`config.mk`:
```
export PLATFORM = asap7
export DESIGN_NAME = spi_mstr_arb
export DESIGN_NICKNAME = d
export VERILOG_FILES = /design/src/rtl/spi_mstr_arb.sv
export SDC_FILE = /design/constraint.sdc
export NUM_CORES = 1
export LEC_CHECK = 0
export BUFFER_PORTS_ARGS = -buffer_cell BUFx2_ASAP7_75t_R
export CAP_MARGIN = 30
export CORE_ASPECT_RATIO = 0.75
export CORE_MARGIN = 1.5
export CORE_UTILIZATION = 30
export CORNER = WC
export DETAILED_ROUTE_END_ITERATION = 7
export SLEW_MARGIN = 30
export SYNTH_ARGS = -nofsm -noshare
export SYNTH_HDL_FRONTEND = slang
export SYNTH_SLANG_ARGS = --single-unit
```
`constraint.sdc`:
```
# times in ps, capacitances in fF
create_clock -name clk_i -period 1110 [get_ports clk_i]
set_input_delay 222 -clock clk_i [delete_from_list [all_inputs] [get_ports clk_i]]
set_output_delay 222 -clock clk_i [all_outputs]
set_load 0.5 [all_outputs]
```
`src/rtl/spi_mstr_arb.sv`:
```
// Round-robin arbiter sharing one SPI master between the A2D client (0) and the
// inertial-sensor client (1), with a timed lock for back-to-back transactions.
module spi_mstr_arb #(
    parameter int HOLD_MAX = 16
) (
    input  logic        clk_i,
    input  logic        rst_ni,
    input  logic        req0_i,
    input  logic        req1_i,
    input  logic [15:0] cmd0_i,
    input  logic [15:0] cmd1_i,
    input  logic        lock0_i,
    input  logic        lock1_i,
    input  logic        done_i,
    output logic        wrt_o,
    output logic [15:0] cmd_o,
    output logic        ack0_o,
    output logic        ack1_o,
    output logic        done0_o,
    output logic        done1_o,
    output logic [1:0]  gnt_o,
    output logic        busy_o,
    output logic        lock_to_o
);

    typedef enum logic [1:0] {
        IDLE,
        ISSUE,
        BUSY,
        HOLD
    } state_e;

    localparam logic [7:0] HOLD_LAST = 8'(HOLD_MAX - 1);

    state_e      state_q;
    logic [15:0] cmd_q;
    logic [1:0]  gnt_q;
    logic        last_q;
    logic [7:0]  hold_cnt_q;
    logic        lock_to_q;

    logic [1:0]  win_d;
    logic [15:0] win_cmd_d;
    logic        owner_req;
    logic        owner_lock;
    logic [15:0] owner_cmd;

    // last_q = 1 means client 1 was served last, so client 0 wins the next tie.
    always_comb begin
        win_d = 2'b00;
        if (req0_i && req1_i) begin
            win_d = last_q ? 2'b01 : 2'b10;
        end else if (req0_i) begin
            win_d = 2'b01;
        end else if (req1_i) begin
            win_d = 2'b10;
        end
        win_cmd_d  = win_d[1] ? cmd1_i : cmd0_i;
        owner_req  = |(gnt_q & {req1_i, req0_i});
        owner_lock = |(gnt_q & {lock1_i, lock0_i});
        owner_cmd  = gnt_q[1] ? cmd1_i : cmd0_i;
    end

    always_ff @(posedge clk_i or negedge rst_ni) begin
        if (!rst_ni) begin
            state_q    <= IDLE;
            cmd_q      <= 16'h0000;
            gnt_q      <= 2'b00;
            last_q     <= 1'b1;
            hold_cnt_q <= 8'd0;
            lock_to_q  <= 1'b0;
        end else begin
            lock_to_q <= 1'b0;
            case (state_q)
                IDLE: begin
                    if (win_d != 2'b00) begin
                        gnt_q   <= win_d;
                        cmd_q   <= win_cmd_d;
                        last_q  <= win_d[1];
                        state_q <= ISSUE;
                    end
                end
                ISSUE: begin
                    state_q <= BUSY;
                end
                BUSY: begin
                    if (done_i) begin
                        if (owner_lock) begin
                            hold_cnt_q <= 8'd0;
                            state_q    <= HOLD;
                        end else begin
                            gnt_q   <= 2'b00;
                            state_q <= IDLE;
                        end
                    end
                end
                HOLD: begin
                    // Only the owner may re-request; the other client waits for IDLE.
                    if (owner_req) begin
                        cmd_q   <= owner_cmd;
                        state_q <= ISSUE;
                    end else if (hold_cnt_q == HOLD_LAST) begin
                        lock_to_q <= 1'b1;
                        gnt_q     <= 2'b00;
                        state_q   <= IDLE;
                    end else begin
                        hold_cnt_q <= hold_cnt_q + 8'd1;
                    end
                end
                default: begin
                    state_q <= IDLE;
                end
            endcase
        end
    end

    assign wrt_o     = (state_q == ISSUE);
    assign ack0_o    = (state_q == ISSUE) & gnt_q[0];
    assign ack1_o    = (state_q == ISSUE) & gnt_q[1];
    assign done0_o   = (state_q == BUSY) & done_i & gnt_q[0];
    assign done1_o   = (state_q == BUSY) & done_i & gnt_q[1];
    assign cmd_o     = cmd_q;
    assign gnt_o     = gnt_q;
    assign busy_o    = (state_q != IDLE);
    assign lock_to_o = lock_to_q;

endmodule

```
Word-level counts from Yosys, hierarchy flattened:

Cells that the tools add are included.

* register bits after elaboration: 30
* bits of input ports: 39
* output and inout bits: 25
* logic and storage cells: 69

* $add $sub $neg: 1
* equal/unequal tests: 13
* multiplexer cells: 28
* bitwise operators: 7
* reductions and logical operators: 14

Operator list (count)
* $mux 16: 4
* $mux 8: 4
* $pmux 16 s2: 1
* $mux 2: 13
* $ne 2x2->1 const B: 8
* $pmux 8 s2: 1
* $add 8x1->8 const B: 1
* $eq 8x4->1 const B: 1
* $pmux 2 s4: 1
* $reduce_bool 2->1: 4
* $pmux 2 s3: 1
* $reduce_and 3->1: 2
* $reduce_and 6->1: 1
* $and 1x1->1: 5
* $reduce_and 5->1: 1
* $and 2x2->2: 2
* $eq 2x2->1 const B: 2
* $reduce_or 2->1: 2
* $mux 1: 3
* $ne 3x3->1 const B: 1
* $reduce_bool 3->1: 1
* $eq 2x1->1 const B: 1
* $logic_not 2->1: 1
* $reduce_and 2->1: 1
* $logic_and 1x1->1: 1

Logic depth before layout (Yosys ltp):

Gate-level depths: netlist (run 1).

* depth after elaboration: 6
* depth in mapped cells: 8
* mapped depth without buffers: 5

Worst setup path after synthesis (run 1):

No wires, ideal clock.

* path kind: input port to output port
* from: input done_i
* to: output done0_o
* data arrival time: 305.2 ps
* required time: 888.0 ps
* slack: 582.8 ps
* stages on the path: 3
* cell sequence: INVx1 OR3x1 NOR2x1

* cells in the longest elaborated chain, start to end: 2

Ends and longest elaborated chain
* from (decl): line 14 `input logic done_i,`
* $and 1x1->1 (2 in series): line 120 `assign done0_o = (state_q == BUSY) & done_i & gnt_q[0];`
* to (decl): line 19 `output logic done0_o,`

Every way passes these cells.

Final worst setup path (run 1):

* from: register state_q[0]
* to: output done1_o

* cells in the longest elaborated chain, start to end: 3

Ends and longest elaborated chain
* from (decl): line 35 `state_e state_q;`
* from (signal assigned): line 66 `state_q <= IDLE;`
* from (signal assigned): line 80 `state_q <= ISSUE;`
* from (signal assigned): line 84 `state_q <= BUSY;`
* $eq 2x2->1: line 121 `assign done1_o = (state_q == BUSY) & done_i & gnt_q[1];`
* $and 1x1->1 (2 in series): line 121
* to (decl): line 20 `output logic done1_o,`

Every way passes these cells.

==> implementation parameters, run 1 <==
Parameter                              Value

Pwr
  Reported leakage power    359 nW
  Maximum VDD drop    0.00121 V
  NetSw    0.0000617 W
  Cell internal pwr    0.0000978 W
  Total power per unit cell area    4410 nW/um^2
  Net switching fraction of the power    38.6%
  Total design power    0.000160 W
  Sequential share of power    29.9%
  Relative contribution of combinational cells to total power    57.0%
  Part of the power in the clock network    13.1%

Floorplanning
  Placement row count    30
  Die outline height    11.4 um
  Die span in x    14.2 um
  Initial Util    31.2%
  Ports placed on the boundary    64
  Die ar.    162 sq um
  Core area    90.5 sq um

Route
  Via count    2266
  Detail-routed via count per cell    6.17
  Wire length on M4    42 um
  Routed wire per std cell    1.79 um
  Total Routed Length    658 um
  Initial DRT Pass Iterations    3
  Top metal layer carrying routed signals    M5
  Remaining antenna violation count after routing    0
  Routed wl M3    290 um
  DR DRC count    0
  Initial drt markers    84
  Routed M2 length    263 um

Critical path
  Data required time of the worst path    888 ps
  Maximum fanout along the worst path    10
  Critical Path Start Type    flip-flop
  Worst setup path class    reg2out
  CP Data Arrival Time    403 ps
  CP Capture Type    output pin
  Depth of the worst register-to-register path    5

Clocking
  Clock transition at the registers of the reported paths    30 ps
  H-Tree Depth    2
  Clock root buffer    BUFx4_ASAP7_75t_R
  Bufs on Longest Clock Path    2
  TritonCTS clock tree    built
  Post-CTS Repair Setup Buffers    0
  Clock insertion delay at the later pin of the skew report    78 ps
  Post-cts repair resize count    0
  Hold-fix buffers, CTS    0
  Number of clock sinks    30
  TritonCTS buffer count    5

Timing
  Final number of max-transition violations    0
  Fmax    1600 MHz
  Number of failing hold endpoints at the final stage    0
  Part of the cycle the worst path needs    56.3%
  Setup violators final    0
  Slew Limit Headroom    46.9%
  RSZ-0062 raised after global routing    false
  Total Neg Setup Slack    0 ps
  Final period demand of the worst path    625 ps
  Transition at the pin with the smallest max-transition slack    170 ps
  Worst clock skew    5.10 ps

Yosys
  Post-synthesis sequential element count    30
  Distinct cell type count of the synthesized netlist    37
  Proportion of synthesized flip-flops having asynchronous set or reset    100%
  Largest area contributor in the synthesized netlist    DFFASRHQNx1_ASAP7_75t_R
  Proportion of netlist area held by the largest area contributor    40.3%
  Top cells by area in the synthesized netlist    DFFASRHQNx1_ASAP7_75t_R (40%), AO21x1_ASAP7_75t_R (9.0%), NOR2x1_ASAP7_75t_R (8.1%), OA21x2_ASAP7_75t_R (7.6%), INVx1_ASAP7_75t_R (4.6%)
  Synthesized area per cell    0.132 sq um
  Share of synthesized area occupied by flip-flops and latches    40.3%
  Cell area after synthesis    28.2 sq um
  Synth Warn #    1
  Most used DFF post-synth    DFFASRHQNx1_ASAP7_75t_R
  Count of mapped cells out of synthesis    214

Final layout
  Fraction of layout instances using a drive strength above 1    39.7%
  Fill cells    491
  Diode count    0
  Area added between synthesis and finish    28.3%
  Post-layout net count    345

Placed design
  DPL Wire Length    507 um
  Final weighted congestion in routability-driven placement    0.524
  Count of buffers from port buffering    63

GRT
  Global-route wire length before repair    1040 um
  Remaining global-route overflow    0
  Vias in the first global route    2100
  GRT Overall Usage    4.94%
  Largest net degree at the start of global routing    33

Outcome
  Run status    complete, no violations

Worst hold path
  Hold crit path type    reg2reg
  Worst Hold Depth    1

Flow run
  Maxcap violations    0
state kept, by name, summed over array words and instances, names as in the netlist:
| signal | count |
|---|---|
| state_q | 2 |
| hold_cnt_q | 8 |
| last_q | 1 |
| gnt_o | 2 |
| lock_to_o | 1 |
| cmd_o | 16 |
critical path, cell delays in order, from the launching register on:
cell and delay, ps:
DFFASRHQNx1_ASAP7_75t_R 140, INVx1_ASAP7_75t_R 60, OR3x1_ASAP7_75t_R 74, NOR2x1_ASAP7_75t_R 21
BUFx2_ASAP7_75t_R 29
synthesized netlist by cell type, types with 2 or more instances:
| library cell | count |
|---|---|
| AND2x2_ASAP7_75t_R | 5 |
| OA211x2_ASAP7_75t_R | 2 |
| AOI21x1_ASAP7_75t_R | 3 |
| OA21x2_ASAP7_75t_R | 21 |
| AND3x1_ASAP7_75t_R | 6 |
| BUFx6f_ASAP7_75t_R | 2 |
| NAND2x1_ASAP7_75t_R | 6 |
| AO21x2_ASAP7_75t_R | 10 |
| OAI22x1_ASAP7_75t_R | 2 |
| NOR2x1_ASAP7_75t_R | 26 |
| AOI22x1_ASAP7_75t_R | 2 |
| AO32x1_ASAP7_75t_R | 2 |
| OR2x2_ASAP7_75t_R | 2 |
| INVx2_ASAP7_75t_R | 2 |
| OR3x1_ASAP7_75t_R | 3 |
| INVx1_ASAP7_75t_R | 30 |
| DFFASRHQNx1_ASAP7_75t_R | 30 |
| AND4x1_ASAP7_75t_R | 2 |
| AO21x1_ASAP7_75t_R | 29 |
| AO22x1_ASAP7_75t_R | 3 |
| AOI221x1_ASAP7_75t_R | 2 |
| OR4x1_ASAP7_75t_R | 3 |
| OAI21x1_ASAP7_75t_R | 3 |
| BUFx2_ASAP7_75t_R | 5 |
logic make-up after synthesis:
group | count (synthesis) | synth area share (%)
buffers and inverters | 43 | 9.45
flip-flops | 30 | 40.3
AO/OA/AOI/OAI | 82 | 30.8
other | 1 | 0.155
AND/OR/NAND/NOR | 58 | 19.4
metal layers:
metal,vias to the layer above,track usage [%]
M1,880,-
M2,1209,11.3
M3,118,8.46
M4,59,1.63
M5,0,3.11
M6,0,0
M7,-,0
path summary, 6_finish.rpt:
check	slack, ps	from	end
worst max-delay path	485	state_q[0]	done1_o
min in group asynchronous	141	rst_ni	cmd_o[14]
max in group asynchronous	886	rst_ni	last_q
worst min-delay path	94	hold_cnt_q[7]	hold_cnt_q[7]
worst min register to register	94	hold_cnt_q[7]	hold_cnt_q[7]
worst max register to register	601	state_q[1]	hold_cnt_q[4]
metrics by stage:
step	utilization, %	hold slack (ps)	instance area [sq um]	setup WS, ps	std cells
floorplan	-	86.9	29.5	583	243
global placement	38.2	91.2	34.6	520	355
detailed placement	38.2	90.9	34.6	517	355
CTS	39.3	92.0	35.6	486	363
global route	40.0	95.8	36.2	465	367
finish	40.0	93.6	36.2	485	367
power by group through the flow:
stage               sequential (W)   clock, W  combinational (W)
floorplan                0.0000453          0          0.0000760
global placement         0.0000484          0          0.0000878
CTS                      0.0000478  0.0000212          0.0000887
detailed placement       0.0000483          0          0.0000883
global route             0.0000487  0.0000222          0.0000967
finish                   0.0000478  0.0000209          0.0000911
layout make-up:
cell class / instances / area (sq um) / area share, %
Sequential cell: 30 / 11.4 / 31.4
Multi-Input combinational cell: 140 / 14.2 / 39.1
Clock buffer: 8 / 0.962 / 2.66
Inverter: 32 / 1.43 / 3.94
Timing Repair Buffer: 67 / 5.23 / 14.4
Tap cell: 60 / 1.75 / 4.83
Tie cell: 30 / 1.31 / 3.62
layout by cell type, fill, tap and decap left out, drive strengths merged, types with 2 or more instances in the layout:
master and count:
OR2 3, AND4 2, NOR2 27, AO32 2, AO21 39, AOI21 3, NAND2 6, AO22 3
BUF 75, AND2 5, OA21 21, OR3 3, DFFASRHQN 30, OA211 2, TIEHI 30, AOI221 2
AOI22 2, OR4 3, INV 32, OAI21 3, AND3 6, OAI22 2
No activity file was read; power rests on OpenSTA's default activity.
==> run 2, diff against run 1 <==
--- a/config.mk
+++ b/config.mk
@@ -5,6 +5,7 @@
 export SDC_FILE = /design/constraint.sdc
 export NUM_CORES = 1
 export LEC_CHECK = 0
+export ABC_AREA = 1
 export BUFFER_PORTS_ARGS = -buffer_cell BUFx2_ASAP7_75t_R
 export CAP_MARGIN = 30
 export CORE_ASPECT_RATIO = 0.75
==> constraint.sdc (replaced) <==
# times in ps, capacitances in fF
create_clock -name clk_i -period 593 [get_ports clk_i]
set_input_delay 118.6 -clock clk_i [delete_from_list [all_inputs] [get_ports clk_i]]
set_output_delay 118.6 -clock clk_i [all_outputs]
set_load 0.5 [all_outputs]
==> run 2 against run 1 <==
  * Design area increased by 29%
  * Clock skew decreased by 0.87 ps
  * Die area increased by 28%
  * Sequential share of layout area decreased by 7.1 points
  * Clock power increased by 93%
  * Utilization decreased by 3.1 points
  * Sequential cell count unchanged
  * Critical endpoint unchanged
  * Largest cell class unchanged
  * Highest routed layer unchanged
==> implementation parameters, run 2 <==
Parameter                              Value

Floorplanning
  Die ar.    207 sq um (+28%)
  Placement row count    36 (+20%)
  Initial Util    30.6% (-0.64 points)
  Die span in x    16.1 um (+14%)
  Die outline height    12.9 um (+13%)
  Ports placed on the boundary    64 (unchanged)
  Core area    127 sq um (+40%)

Yosys
  Proportion of netlist area held by the largest area contributor    29.3% (-11 points)
  Most used DFF post-synth    DFFASRHQNx1_ASAP7_75t_R
  Top cells by area in the synthesized netlist    DFFASRHQNx1_ASAP7_75t_R (29%), NAND2x1_ASAP7_75t_R (11%), OAI21x1_ASAP7_75t_R (11%), NOR2x1_ASAP7_75t_R (11%), AOI21x1_ASAP7_75t_R (6.9%)
  Most frequent cell after synthesis    NAND2x1_ASAP7_75t_R
  Proportion of synthesized flip-flops having asynchronous set or reset    100% (unchanged)
  Cell area after synthesis    38.8 sq um (+37%)
  Post-synthesis sequential element count    30 (unchanged)
  Distinct cell type count of the synthesized netlist    27 (-27%)
  Share of synthesized area occupied by flip-flops and latches    29.3% (-11 points)
  Largest area contributor in the synthesized netlist    DFFASRHQNx1_ASAP7_75t_R
  Most numerous cell types in the synthesized netlist    NAND2x1_ASAP7_75t_R (51), NOR2x1_ASAP7_75t_R (50), OAI21x1_ASAP7_75t_R (38)
  Synth Warn #    1 (unchanged)
  Count of mapped cells out of synthesis    323 (+51%)
  Synthesized area per cell    0.120 sq um (-8.9%)

Final layout
  Combined area of the multi-input logic cells    23.4 sq um (+65%)
  Register Area    11.4 sq um (unchanged)
  Max FFs per register    16 (unchanged)
  Diode count    0 (unchanged)
  Commonest non-fill, non-tap cells in the layout    BUFx2_ASAP7_75t_R (70), NAND2x1_ASAP7_75t_R (51), NOR2x1_ASAP7_75t_R (50)
  Fraction of layout instances using a drive strength above 1    29.3% (-10 points)
  Most frequent standard cell in the layout excluding fill and tap cells    BUFx2_ASAP7_75t_R
  Fill cells    632 (+29%)
  Post-layout net count    454 (+32%)
  Area added between synthesis and finish    20.7%

Timing
  Final period demand of the worst path    521 ps
  RSZ-0062 raised after global routing    false
  Number of failing hold endpoints at the final stage    0 (unchanged)
  Slew Limit Headroom    35.4% (-11 points)
  Transition at the pin with the smallest max-transition slack    207 ps (+36.7 ps)
  Total Neg Setup Slack    0 ps (unchanged)
  Final number of max-transition violations    0 (unchanged)
  Setup violators final    0 (unchanged)
  Final Hold Slack    34.8 ps (-58.7 ps)
  Worst clock skew    4.24 ps (-0.867 ps)
  Fmax    1920 MHz
  Part of the cycle the worst path needs    87.8%

Clocking
  Number of clock sinks    30 (unchanged)
  H-Tree Depth    2 (unchanged)
  Post-CTS Repair Setup Buffers    0 (unchanged)
  TritonCTS buffer count    5 (unchanged)
  Clock root buffer    BUFx4_ASAP7_75t_R
  Post-cts repair resize count    0 (unchanged)
  Hold-fix buffers, CTS    0 (unchanged)
  Clock transition at the registers of the reported paths    30 ps (about the same)
  Bufs on Longest Clock Path    2 (unchanged)
  Clock insertion delay at the later pin of the skew report    79 ps (+2 ps)
  TritonCTS clock tree    built

Critical path
  Kind of cell adding the most delay to the critical path    flip-flops
  CP Buf/Inv Count    2 (unchanged)
  Slowest cell on crit path    DFFASRHQNx1_ASAP7_75t_R
  Crit path largest cell delay    149 ps (+10 ps)
  Instance count on the critical path    4 (unchanged)
  Depth of the worst register-to-register path    5 (unchanged)
  Worst setup path class    reg2out
  Endpoint of the most critical register-to-register path    cmd_o[6]
  Data required time of the worst path    474 ps (-414 ps)
  Critical Path Start Type    flip-flop
  Register-to-Register Setup Slack    125 ps (-477 ps)
  CP Capture Type    output pin
  Reg-to-reg startpoint    state_q[0]
  CP Data Arrival Time    402 ps (about the same)
  Startpoint of the worst setup timing path    state_q[0]
  Timing endpoint of the critical path    done1_o
  Crit path cell chain    INVx2, NOR2x1, AND3x1, BUFx2
  Maximum fanout along the worst path    7 (-3)

Outcome
  Run status    complete, no violations

Pwr
  Sequential share of power    24.4% (-5.5 points)
  Relative contribution of combinational cells to total power    64.3% (+7.3 points)
  Total power per unit cell area    7580 nW/um^2 (+72%)
  Maximum VDD drop    0.00178 V (+47%)
  NetSw    0.000166 W (+170%)
  Cell internal pwr    0.000188 W (+93%)
  Reported leakage power    450 nW (+26%)
  Net switching fraction of the power    46.8% (+8.2 points)
  Part of the power in the clock network    11.4% (-1.7 points)

GRT
  Global-route wire length before repair    1410 um (+35%)
  Remaining global-route overflow    0 (unchanged)
  Vias in the first global route    2859 (+36%)
  Largest net degree at the start of global routing    25 (-24%)
  GRT Overall Usage    5.27% (+0.33 points)

Flow run
  Maxcap violations    0 (unchanged)

Route
  Routed wl M3    394 um (+36%)
  Via count    2991 (+32%)
  Initial drt markers    32 (-62%)
  Remaining antenna violation count after routing    0 (unchanged)
  Routed wire per std cell    1.81 um (+0.81%)
  Detail-routed via count per cell    6.13 (-0.73%)
  Routed M2 length    379 um (+44%)
  Total Routed Length    882 um (+34%)
  Wire length on M4    70 um (+67%)
  DR DRC count    0 (unchanged)
  Initial DRT Pass Iterations    3 (unchanged)

Placed design
  Final weighted congestion in routability-driven placement    0.525 (+0.21%)
  DPL Wire Length    691 um (+36%)
  Count of buffers from port buffering    63 (unchanged)

Worst hold path
  Hold crit path type    in2async
run 2: changes by cell type in the layout (fill, tap and decap cells not counted), moves of 7 or more:
cell	change
NAND2x1_ASAP7_75t_R	+45
AOI21x1_ASAP7_75t_R	+20
NOR2x1_ASAP7_75t_R	+24
OAI21x1_ASAP7_75t_R	+35
AO21x2_ASAP7_75t_R	-9
INVx1_ASAP7_75t_R	+7
run 2: cell families (layout without fill, tap and decap cells):
kind of cell           after synthesis  in the layout  synth area share, %
XOR/XNOR                             2              2                0.826
other                                1             30                0.113
AND/OR/NAND/NOR                    124            124                 30.5
flip-flops                          30             30                 29.3
buffers and inverters               61            125                 10.3
AO/OA/AOI/OAI                      105            105                 29.0
run 2: routing by layer:
layer	global-route usage [%]	vias to the layer above	part of all wire (%)
M7	0	-	0
M6	0	0	0
M5	1.65	0	4.2
M4	2.01	39	7.9
M3	9.65	140	45
M2	12.5	1633	43
M1	-	1179	-
run 2: through the flow:
step	worst slack (ps)	power [W]	cells	util, %	area [sq um]
after global placement	134	0.000316	478	35.9	45.6
after CTS	68.2	0.000359	488	36.9	46.8
final	72.2	0.000355	488	36.9	46.8
after global routing	52.6	0.000374	488	36.9	46.8
after floorplan	213	0.000282	352	-	40.1
after detailed placement	132	0.000318	480	36.1	45.9
run 2: power groups by stage:
stage	registers, W	clock network, W	logic (W)
finish	0.0000865	0.0000404	0.000228
global route	0.0000879	0.0000427	0.000243
CTS	0.0000868	0.0000410	0.000231
detailed placement	0.0000878	0	0.000231
global placement	0.0000876	0	0.000228
floorplan	0.0000823	0	0.000200
run 2: area by class of cell:
class	instances	share of cell area (%)
inverters	45	4.67
multi-input cells	231	50.0
flip-flops and latches	30	24.3
clock buffers	8	2.05
well taps	72	4.48
tie cells	30	2.80
repair buffers	72	11.7
run 2: worst min path at each step:
stage | from | end | cells past startpoint
4_1_cts | rst_ni | gnt_o[0] | 1
6_report | rst_ni | gnt_o[0] | 1
3_3_place_gp | hold_cnt_q[4] | hold_cnt_q[4] | 1
5_1_grt | rst_ni | gnt_o[0] | 1
3_5_place_dp | hold_cnt_q[4] | hold_cnt_q[4] | 1
2_1_floorplan | rst_ni | last_q | 0
==> run 3, diff against run 2 <==
--- a/config.mk
+++ b/config.mk
@@ -13,6 +13,7 @@
 export CORE_UTILIZATION = 30
 export CORNER = WC
 export DETAILED_ROUTE_END_ITERATION = 7
+export REMOVE_ABC_BUFFERS = 1
 export SLEW_MARGIN = 30
 export SYNTH_ARGS = -nofsm -noshare
 export SYNTH_HDL_FRONTEND = slang
==> run 3 against run 2 <==
  * Design area barely moved
  * Register-to-register slack improved by 19 ps
  * Clock-buffer cell count is 1 lower
  * Highest routed layer unchanged
==> implementation parameters, run 3 (synthesized netlist as in run 2, its figures left out) <==
Parameter                              Value

Outcome
  Run status    complete, no violations

Final layout
  Fraction of layout instances using a drive strength above 1    29.1% (-0.24 points)
  Post-layout net count    454 (unchanged)
  Area added between synthesis and finish    20.8% (about the same)
  Commonest non-fill, non-tap cells in the layout    BUFx2_ASAP7_75t_R (68), NAND2x1_ASAP7_75t_R (51), NOR2x1_ASAP7_75t_R (50)
  Diode count    0 (unchanged)
  Max FFs per register    16 (unchanged)
  Layout Cell Area excl Fill    46.9 sq um (about the same)
  Most frequent standard cell in the layout excluding fill and tap cells    BUFx2_ASAP7_75t_R
  Final standard cell utilization of the core    36.9% (about the same)
  Non-filler instance count after layout    488 (unchanged)

Critical path
  Worst setup path class    reg2out
  Maximum fanout along the worst path    6 (-1)
  Data required time of the worst path    474 ps (about the same)
  CP Data Arrival Time    395 ps (-7 ps)
  Critical Path Start Type    flip-flop
  CP Capture Type    output pin

GRT
  Vias in the first global route    2902 (+1.5%)
  Global-route wire length before repair    1420 um (+1.1%)
  Largest net degree at the start of global routing    33 (+32%)
  Remaining global-route overflow    0 (unchanged)
  GRT Overall Usage    5.31% (+0.042 points)

Timing
  Number of failing hold endpoints at the final stage    0 (unchanged)
  Final number of max-transition violations    0 (unchanged)
  Final Hold Slack    37.5 ps (+2.70 ps)
  Setup violators final    0 (unchanged)
  RSZ-0062 raised after global routing    false
  Final period demand of the worst path    514 ps (-6.95 ps)
  Slew Limit Headroom    47.2% (+12 points)
  Transition at the pin with the smallest max-transition slack    169 ps (-37.7 ps)
  Fmax    1950 MHz (+1.4%)
  Part of the cycle the worst path needs    86.6% (-1.2 points)
  Worst clock skew    4.24 ps (+0.00527 ps)

Route
  Detail-routed via count per cell    6.15 (+0.40%)
  Via count    3003 (+0.40%)
  Initial drt markers    71 (+120%)
  Wire length on M4    85 um (+21%)
  DR DRC count    0 (unchanged)
  Routed wire per std cell    1.79 um (-0.79%)
  Initial DRT Pass Iterations    3 (unchanged)
  Total Routed Length    875 um (-0.79%)
  Routed wl M3    360 um (-8.6%)
  Routed M2 length    388 um (+2.4%)
  Remaining antenna violation count after routing    0 (unchanged)

Floorplanning
  Placement row count    36 (unchanged)
  Ports placed on the boundary    64 (unchanged)
  Die span in x    16.1 um (unchanged)
  Initial Util    30.6% (unchanged)
  Die ar.    207 sq um (unchanged)
  Die outline height    12.9 um (unchanged)
  Core area    127 sq um (unchanged)

Placed design
  Final weighted congestion in routability-driven placement    0.526 (about the same)
  Count of placed standard cells including taps    480 (unchanged)
  Count of buffers from port buffering    63 (unchanged)
  Total placed instance area    45.9 sq um (about the same)
  DPL Wire Length    681 um (-1.4%)

Clocking
  Number of clock sinks    30 (unchanged)
  TritonCTS clock tree    built
  Clock insertion delay at the later pin of the skew report    79 ps (about the same)
  H-Tree Depth    2 (unchanged)
  Post-CTS Repair Setup Buffers    0 (unchanged)
  Clock root buffer    BUFx4_ASAP7_75t_R
  Hold-fix buffers, CTS    0 (unchanged)
  Post-cts repair resize count    0 (unchanged)
  Clock transition at the registers of the reported paths    32 ps (about the same)
  TritonCTS buffer count    5 (unchanged)
  Bufs on Longest Clock Path    2 (unchanged)

Pwr
  Maximum VDD drop    0.00238 V (+34%)
  Reported leakage power    451 nW (+0.19%)
  Total power per unit cell area    7580 nW/um^2 (about the same)

Flow run
  Maxcap violations    0 (unchanged)

Worst hold path
  Hold crit path type    in2async
==> run 3: cell count changes in the layout (fill, tap and decap cells not counted), sizes merged <==
cell,previous run,this run
INV,45,46
BUF,80,79
==> run 3: routing by layer <==
metal / global-route usage (%) / part of all wire, % / vias to the layer above
M1: - / - / 1179
M2: 13.3 / 44 / 1631
M3: 8.73 / 41 / 155
M4: 2.19 / 9.7 / 38
M5: 1.98 / 4.7 / 0
M6: 0 / 0 / 0
M7: 0 / 0 / -
==> run 3: worst paths after layout <==
check / from / endpoint / slack [ps] / depth (start not counted)
max: state_q[0] / done1_o / 79 / 5
min: rst_ni / hold_cnt_q[2] / 38 / 1
max reg2reg: state_q[1] / hold_cnt_q[6] / 143 / 6
min reg2reg: hold_cnt_q[4] / hold_cnt_q[4] / 99 / 1
max in group asynchronous: rst_ni / last_q / 425 / 3
min in group clk_i: cmd1_i[14] / cmd_o[14] / 92 / 4
==> run 3: report_power, final <==
| part | leakage [nW] | switching, W | internal [W] |
|---|---|---|---|
| Clock | 17.2 | 0.0000185 | 0.0000225 |
| Combinational | 364 | 0.000138 | 0.0000929 |
| Sequential | 70.3 | 0.0000109 | 0.0000722 |
| Total | 451 | 0.000167 | 0.000188 |
==> run 3: area by class of cell <==
cell class | count | area, sq um
clock inverters | 1 | 0.0875
repair buffers | 72 | 5.51
fillers | 653 | 80.1
inverters | 45 | 2.19
tie cells | 30 | 1.31
flip-flops and latches | 30 | 11.4
multi-input cells | 231 | 23.4
well taps | 72 | 2.10
clock buffers | 7 | 0.889
==> run 3: metrics by stage <==
stage	setup slack, ps	TNS, ps	total power [W]
after floorplan	-24.4	-74.1	0.000268
after global placement	140	0	0.000315
after detailed placement	133	0	0.000317
after CTS	76.6	0	0.000358
after global routing	56.6	0	0.000374
final	79.2	0	0.000355
==> run 3: worst max-delay path, stage by stage (launching register included) <==
cell and delay [ps]:
DFFASRHQNx1_ASAP7_75t_R 102, BUFx2_ASAP7_75t_R 59, INVx2_ASAP7_75t_R 32, NOR2x1_ASAP7_75t_R 45
AND3x1_ASAP7_75t_R 49, BUFx2_ASAP7_75t_R 28
